[src/rtl/bcd_pkg.sv]
// rtl/bcd_pkg.sv - shared types and constants for the sequential binary-to-BCD converter
package bcd_pkg;

   typedef enum logic [1:0] {IDLE, CONV, HOLD} bcd_state_t;

   localparam logic [3:0] BCD_ADJ_THRESH = 4'd5;

   // Smallest digit count whose decimal range covers every WIDTH-bit value.
   function automatic int bcd_min_digits(input int width);
      logic [63:0] maxv;
      logic [63:0] p;
      int          d;
      maxv = (64'd1 << width) - 64'd1;
      p    = 64'd1;
      d    = 0;
      for (int i = 0; i < 20; i++) begin
         if (p <= maxv) begin
            p = p * 64'd10;
            d++;
         end
      end
      return d;
   endfunction

endpackage

[src/rtl/bcd_digit_adj.sv]
// rtl/bcd_digit_adj.sv - double-dabble digit correction: add 3 to any digit of 5 or more
module bcd_digit_adj
   import bcd_pkg::*;
(
   input  logic [3:0] din,
   output logic [3:0] dout
);

   // A digit is at most 9 here, so the 4-bit sum cannot overflow.
   assign dout = (din >= BCD_ADJ_THRESH) ? din + 4'd3 : din;

endmodule

[src/rtl/bcd_seq_conv.sv]
// rtl/bcd_seq_conv.sv - bit-serial binary-to-BCD converter with valid/ready in and out
// Optional leading-zero mask output enabled by defining BCD_BLANK_EN.
module bcd_seq_conv
   import bcd_pkg::*;
#(
   parameter int WIDTH  = 8,
   parameter int DIGITS = 3
) (
   input  logic                  clk,
   input  logic                  rst_n,
   input  logic                  in_valid,
   output logic                  in_ready,
   input  logic [WIDTH-1:0]      in_data,
   output logic                  out_valid,
   input  logic                  out_ready,
   output logic [4*DIGITS-1:0]   out_bcd,
   output logic                  busy
`ifdef BCD_BLANK_EN
   ,
   output logic [DIGITS-1:0]     blank
`endif
);

   localparam int AW = 4 * DIGITS;
   localparam int CW = $clog2(WIDTH + 1);

   if (WIDTH < 4 || WIDTH > 16) begin : g_bad_width
      $error("bcd_seq_conv: WIDTH out of range 4..16");
   end
   if (DIGITS < bcd_min_digits(WIDTH)) begin : g_bad_digits
      $error("bcd_seq_conv: DIGITS too small for WIDTH");
   end

   bcd_state_t       state;
   logic [CW-1:0]    cnt;
   logic [WIDTH-1:0] sh;
   logic [AW-1:0]    acc;
   logic [AW-1:0]    acc_adj;
   logic [AW-1:0]    acc_step;
   logic             accept;

   for (genvar g = 0; g < DIGITS; g++) begin : g_adj
      bcd_digit_adj u_adj (
         .din  (acc[4*g +: 4]),
         .dout (acc_adj[4*g +: 4])
      );
   end

   // The bit shifted out of the top digit is always zero, so truncation is safe.
   assign acc_step = (acc_adj << 1) | {{(AW-1){1'b0}}, sh[WIDTH-1]};

   assign in_ready = (state == IDLE) || ((state == HOLD) && out_ready);
   assign accept   = in_valid && in_ready;

`ifdef BCD_BLANK_EN
   logic [DIGITS-1:0] blank_nxt;
   logic              hi_zero;

   always_comb begin
      blank_nxt = '0;
      hi_zero   = 1'b1;
      for (int i = DIGITS - 1; i >= 1; i--) begin
         hi_zero      = hi_zero && (acc_step[4*i +: 4] == 4'd0);
         blank_nxt[i] = hi_zero;
      end
   end
`endif

   always_ff @(posedge clk or negedge rst_n) begin
      if (!rst_n) begin
         state     <= IDLE;
         cnt       <= '0;
         sh        <= '0;
         acc       <= '0;
         out_bcd   <= '0;
         out_valid <= 1'b0;
         busy      <= 1'b0;
`ifdef BCD_BLANK_EN
         blank     <= '1;
`endif
      end else begin
         case (state)
            IDLE: begin
               if (accept) begin
                  sh    <= in_data;
                  acc   <= '0;
                  cnt   <= CW'(WIDTH);
                  busy  <= 1'b1;
                  state <= CONV;
               end
            end
            CONV: begin
               acc <= acc_step;
               sh  <= sh << 1;
               cnt <= cnt - CW'(1);
               if (cnt == CW'(1)) begin
                  out_bcd   <= acc_step;
`ifdef BCD_BLANK_EN
                  blank     <= blank_nxt;
`endif
                  out_valid <= 1'b1;
                  busy      <= 1'b0;
                  state     <= HOLD;
               end
            end
            HOLD: begin
               if (out_ready) begin
                  out_valid <= 1'b0;
                  if (in_valid) begin
                     sh    <= in_data;
                     acc   <= '0;
                     cnt   <= CW'(WIDTH);
                     busy  <= 1'b1;
                     state <= CONV;
                  end else begin
                     state <= IDLE;
                  end
               end
            end
            default: state <= IDLE;
         endcase
      end
   end

endmodule

[config.mk]
export PLATFORM = ihp-sg13g2
export DESIGN_NAME = bcd_seq_conv
export DESIGN_NICKNAME = d
export VERILOG_FILES = /design/src/rtl/bcd_pkg.sv /design/src/rtl/bcd_digit_adj.sv /design/src/rtl/bcd_seq_conv.sv
export SDC_FILE = /design/constraint.sdc
export NUM_CORES = 1
export LEC_CHECK = 0
export BUFFER_PORTS_ARGS = -buffer_cell sg13g2_buf_2
export CAP_MARGIN = 20
export CORE_MARGIN = 20
export CORE_UTILIZATION = 32
export DETAILED_ROUTE_END_ITERATION = 8
export PLACE_DENSITY = 0.54
export SLEW_MARGIN = 10
export SYNTH_ARGS = -nofsm -noshare
export SYNTH_HDL_FRONTEND = slang
export SYNTH_HIERARCHICAL = 1
export SYNTH_SLANG_ARGS = --single-unit
[constraint.sdc]
create_clock -name clk -period 1.1 [get_ports clk]
set_input_delay 0.055 -clock clk [delete_from_list [all_inputs] [get_ports clk]]
set_output_delay 0.055 -clock clk [all_outputs]
set_load 0.01 [all_outputs]
Yosys cells after proc, flatten, opt, wreduce, memory -nomap -nowiden
Index checks and enable logic that the tools add are counted.
{"block": "word_totals", "reg_bits": 40, "output_inout_bits": 15}
{"block": "op_classes", "add_sub_neg": 4, "magnitude_cmp": 3, "eq_ne": 7, "mux": 28, "n_bitwise": 1, "reduce_logical": 11}
{"operator": "$mux 12", "count": 3}
{"operator": "$pmux 12 s3", "count": 1}
{"operator": "$mux 8", "count": 3}
{"operator": "$pmux 8 s3", "count": 1}
{"operator": "$mux 4", "count": 5}
{"operator": "$ge 4x3->1 const B", "count": 3}
{"operator": "$or 12x1->12", "count": 1}
{"operator": "$pmux 4 s3", "count": 1}
{"operator": "$add 4x2->4 const B", "count": 2}
{"operator": "$ne 2x2->1 const B", "count": 4}
{"operator": "$mux 1", "count": 7}
{"operator": "$mux 2", "count": 3}
{"operator": "$pmux 2 s3", "count": 1}
{"operator": "$reduce_and 3->1", "count": 2}
{"operator": "$reduce_and 5->1", "count": 1}
{"operator": "$eq 4x1->1 const B", "count": 1}
{"operator": "$reduce_and 4->1", "count": 1}
{"operator": "$sub 4x1->4 const B", "count": 1}
{"operator": "$add 3x2->3 const B", "count": 1}
{"operator": "$mux 3", "count": 1}
{"operator": "$pmux 1 s3", "count": 1}
{"operator": "$reduce_bool 3->1", "count": 1}
{"operator": "$eq 2x1->1 const B", "count": 1}
{"operator": "$eq 2x2->1 const B", "count": 1}
{"operator": "6 further kinds", "count": 7}

Logic depth before layout (Yosys ltp)
Gate-level depths: netlist of the first run.
{"block": "logic_depth", "ltp_word": 6, "mapped_depth": 6}

Cells and area by module
The synthesis of the first run kept the hierarchy.
{"module": "bcd_seq_conv", "n_inst": 1, "cells_per_inst": 174, "area_per_inst_um2": 3325.7, "seq_area_each_um2": 1959.6}
{"module": "bcd_digit_adj", "n_inst": 3, "cells_per_inst": 13, "area_per_inst_um2": 143.3, "seq_area_each_um2": 0.0}

Worst setup path before layout of the first run
No wires, ideal clock.
{"block": "synth_timing", "path_kind": "flip-flop to flip-flop", "startpoint": "reg state[0]", "endpoint": "reg out_bcd[0]", "arrival_ns": 0.762, "path_slack_ns": 0.220, "path_stages_with_launch": 6, "cell_sequence": "dfrbpq_1 nor2b_2 nand3_1 buf_4 buf_8 mux2_1"}
{"block": "synth_via", "elab_chain_len": 2}
{"item": "from (decl)", "line": "bcd_seq_conv.sv:34", "source": "bcd_state_t state;"}
{"item": "from (signal assigned)", "line": "bcd_seq_conv.sv:71", "source": "state <= IDLE;"}
{"item": "from (signal assigned)", "line": "bcd_seq_conv.sv:89", "source": "state <= CONV;"}
{"item": "from (signal assigned)", "line": "bcd_seq_conv.sv:103", "source": "state <= HOLD;"}
{"item": "$eq 2x1->1", "line": "bcd_seq_conv.sv:82", "source": "case (state)"}
{"item": "$reduce_and 2->1 (no line)"}
{"item": "to (signal assigned)", "line": "bcd_seq_conv.sv:97", "source": "out_bcd <= acc_step;"}
{"item": "to (decl)", "line": "bcd_seq_conv.sv:16", "source": "output logic [4*DIGITS-1:0] out_bcd,"}
Every way passes these cells.
A chain may end at the register's enable or synchronous reset.

Final worst setup path of the first run
Same ends and word-level chain as after synthesis.

==> results.md, run 1 <==
Run status
* finished, final reports clean — run status

Clocking
* 9 — total CTS buffers
* 0 — post-cts sizing count
* 230 ps — clock network latency to the later pin of the worst-skew pair
* 3 — H-tree depth
* buf_4 — root cell of the clock tree
* 2 — CTS Buffer Depth
* 0 — Post-CTS Setup Inserts
* built — CTS tree
* 40 — Num Clock Sinks
* 40 ps — clock transition time at the flip-flop clock pins of the worst setup and hold paths

Worst setup path
* 80 ps — worst reg-to-reg setup slack
* 4 — worst reg-to-reg path cell count
* state[0] — reg-to-reg startpoint
* 1210 ps — Req. time, crit path
* out_bcd[0] — Reg-to-Reg End
* flop — sort of element at the end of the critical path
* flop to flop — classification of the worst setup path
* flop — sort of element at the start of the critical path
* 1130 ps — data arrival at the endpoint of the critical path
* 8 — crit path max fanout

Route
* 24.9 um — average detailed-routed wire length per instance
* 6.01 — via/cell ratio
* 4 — number of search-and-repair iterations in the first detailed-routing pass
* 3420 um — Metal2 routed wirelength after detailed routing
* 6490 um — detailed-route wire length
* 67 um — Metal4 WL post-DR
* 109 — number of design-rule violations left by the first detailed-router iteration
* 3000 um — detailed-routed wire length on Metal3
* 1,569 — DR vias
* 0 — number of remaining DRC errors
* 0 — Routed Antenna Nets

Pwr
* 1320 nW/um^2 — areal power density over the cells
* 26.6% — switching part of the total
* 11.8 mV — maximum vdd drop
* 1.48 mW — Sw Pwr
* 32.2% — proportion of power drawn by combinational gates
* 4.08 mW — internal cell power
* 442 nW — leak pwr
* 11.1% — clock network power share
* 56.7% — part of the total power dissipated in sequential elements
* 5.56 mW — post-layout total power

Die
* 0 — # Taps
* 148 um — die height
* 27 — total I/O pin count
* 11,000 um^2 — core outline area
* 27 — Std-Cell Rows
* 148 um — Die Width
* 34.0% — Initial Util
* 21,900 um^2 — full die area

STA
* true — unrepaired setup endpoints after global routing
* 90.7% — relative slew slack
* 232 ps — Tightest Pin Transition
* 0 — pins over their fanout limit
* 92.8% — ratio of final minimum period to clock period
* 0 — Final setup violation count
* 0 — number of hold violations in the final report
* 0 — Max Slew Vio Count
* 1020 ps — Tmin final
* 979 MHz — f_max
* 4.22 ps — clk_skew

Finish
* 0 — diode insertion count for antenna repair
* 12.5% — Layout Area Growth over Synthesis
* 698 — number of fill cells
* 261 — count of non-filler cells in the finished layout
* 275 — NumNets Final
* 18.0% — proportion of layout cells with a drive suffix above 1

Global routing
* 1,714 — via count of the first global-routing pass
* 10,400 um — wire length of the first global-routing pass
* 4.31% — global routing usage summed across all routing layers
* 0 — GRT overflow
* 0 — initial antenna violation count
* 9 — pin count of the biggest net entering global routing

Synthesis
* 223 — number of nets produced by synthesis
* 3730 um^2 — Cell Area, Synth
* 211 — post-synthesis instance total
* 17.7 um^2 — syn_area_per_cell
* 6 — Yosys Warn Count

Min path
* sh[0] — end of the worst hold path
* in_valid — hold path startpoint
* primary input to flop — Hold/Removal Path Class
* 3 — number of instances on the worst hold path

Placement
* 250 — number of placed instances with taps included
* 4890 um — detailed placer's ending HPWL
* 26 — # port buffers
* 0.466 — GPL Wtd Cong

Run
* 0 — number of maximum-capacitance constraint violations

how the worst max path moves through the flow:
stage | startpoint | endpoint | slack, ps | cells after the start
after floorplan | state[0] | out_bcd[0] | 220 | 5
after detailed placement | state[0] | out_bcd[0] | 80 | 4
after global routing | state[0] | out_bcd[1] | -20 | 4
final | state[0] | out_bcd[0] | 80 | 4
after CTS | state[0] | out_bcd[0] | 60 | 4
after global placement | state[0] | out_bcd[3] | 110 | 4
area by class of cell:
cell class / instances / area, um^2 / share of cell area, %
sequential: 40 / 1960 / 46.7
multi-input combinational: 144 / 1560 / 37.3
timing repair buffer: 51 / 452 / 10.8
clock buffer: 9 / 131 / 3.11
inverter: 17 / 92.5 / 2.20
layout by cell type (no fill, tap or decap), types with 9 or more instances in the layout:
master,instances
inv_1,17
nor2_1,16
buf_2,26
buf_4,9
mux2_1,16
buf_1,22
dfrbpq_1,40
o21ai_1,20
nand2_1,26
power groups by stage:
stage | combinational, mW | sequential (mW) | clock [mW]
floorplan | 1.28 | 3.14 | 0
global placement | 1.81 | 3.19 | 0
detailed placement | 1.81 | 3.19 | 0
CTS | 1.83 | 3.16 | 0.644
global route | 2.01 | 3.21 | 0.705
finish | 1.79 | 3.15 | 0.617
what timing repair did:
item,CTS,global route
hold buffers,2,0
hold endpoints to repair,2,0
setup endpoints to repair,0,7
flip-flops by register name, indices dropped and copies added, names as in the netlist:
signal	cells
out_valid	1
state	2
cnt	4
sh	8
busy	1
out_bcd	12
acc	12
routing by layer:
metal | vias up | share of wire, % | track usage (%)
Metal2 | 713 | 53 | 10.5
Metal4 | 0 | 1.0 | 0
Metal5 | - | 0 | 0
Metal1 | 847 | - | -
Metal3 | 9 | 46 | 7.14
critical path, cell delays in order (launching register included):
cell and delay, ps:
dfrbpq_1 260, nor2b_2 180, nand3_1 110, buf_1 190
mux2_1 170
per-stage QoR:
stage	worst slack, ps	area, um^2	util (%)	setup TNS [ps]	hold slack (ps)
floorplan	220	3730	-	0	124
global placement	112	4040	36.8	0	241
detailed placement	75.3	4040	36.8	0	239
CTS	61.2	4200	38.3	0	23.8
global route	-16.3	4200	38.3	-66.5	19.4
finish	78.8	4200	38.3	0	37.1
Note: power is estimated with default switching activity, not from simulation.
==> inputs of run 2 (changes only) <==
CORE_ASPECT_RATIO = 1.1   (was unset)
SKIP_LAST_GASP = 1   (was unset)
==> run 2 against run 1 <==
Net effect:
- first-iteration DRC count fell by 38%
- non-clock buffer count fell by 1
- final cell count fell by 0.38%
- largest power group unchanged
- highest routed layer unchanged
==> results.md, run 2 (same netlist as run 1, synthesis figures left out) <==
Finish
* dfrbpq_1 — most frequent standard cell in the layout excluding fill and tap cells, unchanged
* dfrbpq_1, buf_2, nand2_1 — commonest non-fill, non-tap cells in the layout, was dfrbpq_1, nand2_1, buf_2
* 12.7% — Layout Area Growth over Synthesis, was 12.5%
* 0 — diode insertion count for antenna repair, unchanged
* acc: 12 flops, out_bcd: 12 flops, sh: 8 flops — largest registers, unchanged
* 19.6% — proportion of layout cells with a drive suffix above 1, was 18.0%
* 260 — count of non-filler cells in the finished layout, was 261
* 274 — NumNets Final, was 275

Worst setup path
* 1200 ps — Req. time, crit path, was 1210 ps
* 1120 ps — data arrival at the endpoint of the critical path, was 1130 ps
* flop — sort of element at the end of the critical path, unchanged
* flop — sort of element at the start of the critical path, unchanged
* 5 — crit path max fanout, was 8
* flop to flop — classification of the worst setup path, unchanged

Pwr
* 459 nW — leak pwr, was 442 nW
* 1320 nW/um^2 — areal power density over the cells, about the same
* 10.0 mV — maximum vdd drop, was 11.8 mV

STA
* 988 MHz — f_max, was 979 MHz
* 91.1% — relative slew slack, was 90.7%
* 0 ps — TNS Setup, unchanged
* 0 — pins over their fanout limit, unchanged
* 92.0% — ratio of final minimum period to clock period, was 92.8%
* false — unrepaired setup endpoints after global routing, was true
* 4.08 ps — clk_skew, was 4.22 ps
* 1010 ps — Tmin final, was 1020 ps
* 0 — Max Slew Vio Count, unchanged
* 0 — number of hold violations in the final report, unchanged
* 222 ps — Tightest Pin Transition, was 232 ps
* 34.5 ps — Fin Hold WS, was 37.1 ps
* 0 — Final setup violation count, unchanged

Min path
* primary input to flop — Hold/Removal Path Class, unchanged

Clocking
* 220 ps — clock network latency to the later pin of the worst-skew pair, was 230 ps
* 40 — Num Clock Sinks, unchanged
* 9 — total CTS buffers, unchanged
* buf_4 — root cell of the clock tree, unchanged
* built — CTS tree, unchanged
* 0 — Post-CTS Setup Inserts, unchanged
* 2 — CTS Buffer Depth, unchanged
* 3 — H-tree depth, unchanged
* 40 ps — clock transition time at the flip-flop clock pins of the worst setup and hold paths, about the same

Placement
* 249 — number of placed instances with taps included, was 250
* 26 — # port buffers, unchanged
* 4790 um — detailed placer's ending HPWL, was 4890 um
* 0.490 — GPL Wtd Cong, was 0.466

Route
* 68 — number of design-rule violations left by the first detailed-router iteration, was 109
* 6360 um — detailed-route wire length, was 6490 um
* 0 — Routed Antenna Nets, unchanged
* 1,569 — DR vias, unchanged
* 6.03 — via/cell ratio, was 6.01
* 0 — number of remaining DRC errors, unchanged
* 4 — number of search-and-repair iterations in the first detailed-routing pass, unchanged
* 24.5 um — average detailed-routed wire length per instance, was 24.9 um

Die
* 29 — Std-Cell Rows, was 27
* 143 um — Die Width, was 148 um
* 153 um — die height, was 148 um
* 21,900 um^2 — full die area, about the same
* 27 — total I/O pin count, unchanged
* 0 — # Taps, unchanged
* 33.1% — Initial Util, was 34.0%
* 11,300 um^2 — core outline area, was 11,000 um^2

Global routing
* 4.16% — global routing usage summed across all routing layers, was 4.31%
* 1,667 — via count of the first global-routing pass, was 1,714
* 9 — pin count of the biggest net entering global routing, unchanged
* 0 — GRT overflow, unchanged
* 0 — initial antenna violation count, unchanged
* 10,200 um — wire length of the first global-routing pass, was 10,400 um

Run
* 0 — number of maximum-capacitance constraint violations, unchanged

Run status
* finished, final reports clean — run status, unchanged

[run 2: per-stage QoR]
step           worst slack, ps  power, mW  utilization (%)  area, um^2
2_1_floorplan              220       4.42                -        3730
3_3_place_gp              84.0       4.99             35.9        4040
3_5_place_dp              97.9       5.01             35.9        4040
4_1_cts                   75.9       5.64             37.4        4210
5_1_grt                   4.60       5.91             37.4        4210
6_report                  87.6       5.56             37.4        4210
[run 2: worst paths after layout]
check,startpoint,end,slack (ps),cells past startpoint
worst max-delay path,cnt[0],out_bcd[9],90,4
worst min-delay path,in_valid,sh[0],30,3
worst max register to register,cnt[0],out_bcd[9],90,4
worst min register to register,out_valid,out_valid,310,2
max in group asynchronous,rst_n,out_bcd[9],750,2
min in group asynchronous,rst_n,state[0],200,2
[run 2: worst max-delay path: stages, from the launching register on]
cell,delay (ps)
dfrbpq_1,220
nor2b_1,150
nand3_1,220
buf_4,160
mux2_1,140
[run 2: final cells by class]
class	instances	area (um^2)
Fill cell	725	7050
Clock buffer	9	131
Multi-Input combinational cell	144	1560
Inverter	17	92.5
Sequential cell	40	1960
Timing Repair Buffer	50	459
[run 2: metal layers]
metal | up-vias | global-route usage, % | wire length [um]
Metal1 | 850 | - | -
Metal2 | 706 | 10.0 | 3300
Metal3 | 13 | 6.89 | 3000
Metal4 | 0 | 0 | 65
Metal5 | - | 0 | 0
[run 2: where the power goes]
group | switching (mW) | internal, mW | total [mW]
combinational | 0.864 | 0.939 | 1.80
clock | 0.309 | 0.299 | 0.609
sequential | 0.299 | 2.85 | 3.15
[run 2: repair_timing]
item / 4_1_cts / 5_1_grt
resized for setup: 0 / 0
endpoints found under the hold margin: 2 / 0
hold buffers: 2 / 0
==> inputs of run 3 (changes only) <==
CORE_MARGIN = 22   (was 20)
==> run 3 against run 2 <==
Net effect:
- core utilization fell by 0.34 points
- flip-flop and latch count is the same
- critical endpoint is now out_bcd[0]
- final cell count is 1.2% lower
- critical path type unchanged
==> results.md, run 3 (same netlist as run 1, synthesis figures left out) <==
Pwr
* 1.47 mW — Sw Pwr, about the same
* 26.5% — switching part of the total, was 26.4%
* 32.1% — proportion of power drawn by combinational gates, was 32.4%
* 10.9% — clock network power share, about the same
* 6.70 mV — maximum vdd drop, was 10.0 mV
* 1330 nW/um^2 — areal power density over the cells, was 1320 nW/um^2
* 57.1% — part of the total power dissipated in sequential elements, was 56.7%
* 458 nW — leak pwr, was 459 nW
* 4.08 mW — internal cell power, was 4.09 mW

STA
* 90.2% — ratio of final minimum period to clock period, was 92.0%
* 0 — Final setup violation count, unchanged
* 0 ps — TNS Setup, unchanged
* 4.87 ps — clk_skew, was 4.08 ps
* false — unrepaired setup endpoints after global routing, unchanged
* 1010 MHz — f_max, was 988 MHz
* 992 ps — Tmin final, was 1010 ps
* 0 — number of hold violations in the final report, unchanged
* 0 — Max Slew Vio Count, unchanged
* 225 ps — Tightest Pin Transition, was 222 ps
* 0 — pins over their fanout limit, unchanged
* 91.0% — relative slew slack, was 91.1%

Die
* 27 — total I/O pin count, unchanged
* 23,100 um^2 — full die area, was 21,900 um^2
* 33.1% — Initial Util, unchanged
* 147 um — Die Width, was 143 um
* 29 — Std-Cell Rows, unchanged
* 157 um — die height, was 153 um
* 11,300 um^2 — core outline area, unchanged
* 0 — # Taps, unchanged

Route
* 54 — number of design-rule violations left by the first detailed-router iteration, was 68
* 67 um — Metal4 WL post-DR, was 65 um
* 3260 um — Metal2 routed wirelength after detailed routing, was 3300 um
* 6340 um — detailed-route wire length, was 6360 um
* 0 — Routed Antenna Nets, unchanged
* 4 — number of search-and-repair iterations in the first detailed-routing pass, unchanged
* 1,553 — DR vias, was 1,569
* 24.7 um — average detailed-routed wire length per instance, was 24.5 um
* 3010 um — detailed-routed wire length on Metal3, was 3000 um
* 0 — number of remaining DRC errors, unchanged
* 6.04 — via/cell ratio, was 6.03
* Metal4 — highest layer used for signal routing, unchanged

Clocking
* built — CTS tree, unchanged
* 3 — H-tree depth, unchanged
* 40 ps — clock transition time at the flip-flop clock pins of the worst setup and hold paths, about the same
* 9 — total CTS buffers, unchanged
* buf_4 — root cell of the clock tree, unchanged
* 2 — CTS Buffer Depth, unchanged
* 220 ps — clock network latency to the later pin of the worst-skew pair, about the same
* 40 — Num Clock Sinks, unchanged

Finish
* 19.5% — proportion of layout cells with a drive suffix above 1, was 19.6%
* 1960 um^2 — combined flip-flop and latch cell area, about the same
* 0 — diode insertion count for antenna repair, unchanged
* dfrbpq_1, nand2_1, buf_2 — commonest non-fill, non-tap cells in the layout, was dfrbpq_1, buf_2, nand2_1
* 1560 um^2 — area of combinational cells with multiple inputs, unchanged
* 257 — count of non-filler cells in the finished layout, was 260
* 11.7% — Layout Area Growth over Synthesis, was 12.7%
* dfrbpq_1 — most frequent standard cell in the layout excluding fill and tap cells, unchanged
* 741 — number of fill cells, was 725
* 271 — NumNets Final, was 274
* acc: 12 flops, out_bcd: 12 flops, sh: 8 flops — largest registers, unchanged

Global routing
* 1,648 — via count of the first global-routing pass, was 1,667
* 0 — GRT overflow, unchanged
* 10,100 um — wire length of the first global-routing pass, was 10,200 um
* 0 — initial antenna violation count, unchanged
* 3.97% — global routing usage summed across all routing layers, was 4.16%
* 9 — pin count of the biggest net entering global routing, unchanged

Run
* 0 — number of maximum-capacitance constraint violations, unchanged

Worst setup path
* flop — sort of element at the end of the critical path, unchanged
* 1100 ps — data arrival at the endpoint of the critical path, was 1120 ps
* flop to flop — classification of the worst setup path, unchanged
* flop — sort of element at the start of the critical path, unchanged
* 110 ps — worst reg-to-reg setup slack, was 90 ps
* 1210 ps — Req. time, crit path, was 1200 ps
* 8 — crit path max fanout, was 5

Placement
* 4770 um — detailed placer's ending HPWL, was 4790 um
* 26 — # port buffers, unchanged
* 0.504 — GPL Wtd Cong, was 0.490
* 246 — number of placed instances with taps included, was 249

Min path
* primary input to flop — Hold/Removal Path Class, unchanged

Run status
* finished, final reports clean — run status, unchanged

[run 3: cell count changes in the layout (fill, tap and decap cells not counted)]
cell           previous run  this run
buf_2                    27        26
buf_4                    13        12
dfrbpq_1                 40        39
dfrbpq_2                  0         1
dlygate4sd3_1             2         1
[run 3: power by group through the flow]
| stage | logic, mW | clock network, mW | registers [mW] |
|---|---|---|---|
| finish | 1.78 | 0.604 | 3.17 |
| global route | 1.99 | 0.688 | 3.24 |
| CTS | 1.80 | 0.632 | 3.18 |
| detailed placement | 1.80 | 0 | 3.19 |
| global placement | 1.78 | 0 | 3.19 |
| floorplan | 1.28 | 0 | 3.14 |
[run 3: what timing repair did]
action                                  4_1_cts  5_1_grt
resized for setup                             0        1
hold endpoints to repair                      1        0
hold buffers                                  1        0
setup buffers                                 0        1
endpoints found under the setup margin        0       12
[run 3: final timing paths]
kind | start | to | cells past startpoint
worst max register to register | state[0] | out_bcd[0] | 5
max in group asynchronous | rst_n | out_bcd[2] | 2
worst max-delay path | state[0] | out_bcd[0] | 5
worst min register to register | out_valid | out_valid | 2
min in group asynchronous | rst_n | sh[1] | 1
worst min-delay path | in_data[0] | sh[0] | 3
[run 3: per-layer routing]
layer	vias to the layer above	track usage (%)
Metal5	-	0
Metal4	0	0
Metal3	17	6.76
Metal2	697	9.42
Metal1	839	-
[run 3: area by class of cell]
cell class | instances | area share [%]
timing repair buffer | 47 | 10.1
inverter | 17 | 2.22
multi-input combinational | 144 | 37.5
clock buffer | 9 | 3.13
sequential | 40 | 47.1
[run 3: stage by stage]
step                hold WS (ps)  setup WS [ps]  util, %  instance area (um^2)  power, mW
detailed placement           248           42.7     35.6                  4000       4.99
global placement             240            120     35.6                  4000       4.97
floorplan                    124            220        -                  3730       4.42
global route                2.97           36.6     37.0                  4170       5.91
CTS                         6.31           22.8     36.9                  4150       5.61
finish                      15.8            108     37.0                  4170       5.56
[run 3: worst max-delay path, cell delays in order (launching register included)]
cell and delay, ps:
dfrbpq_2 230, nor2b_2 160, nand3_1 100, buf_4 100, buf_1 130, mux2_1 160
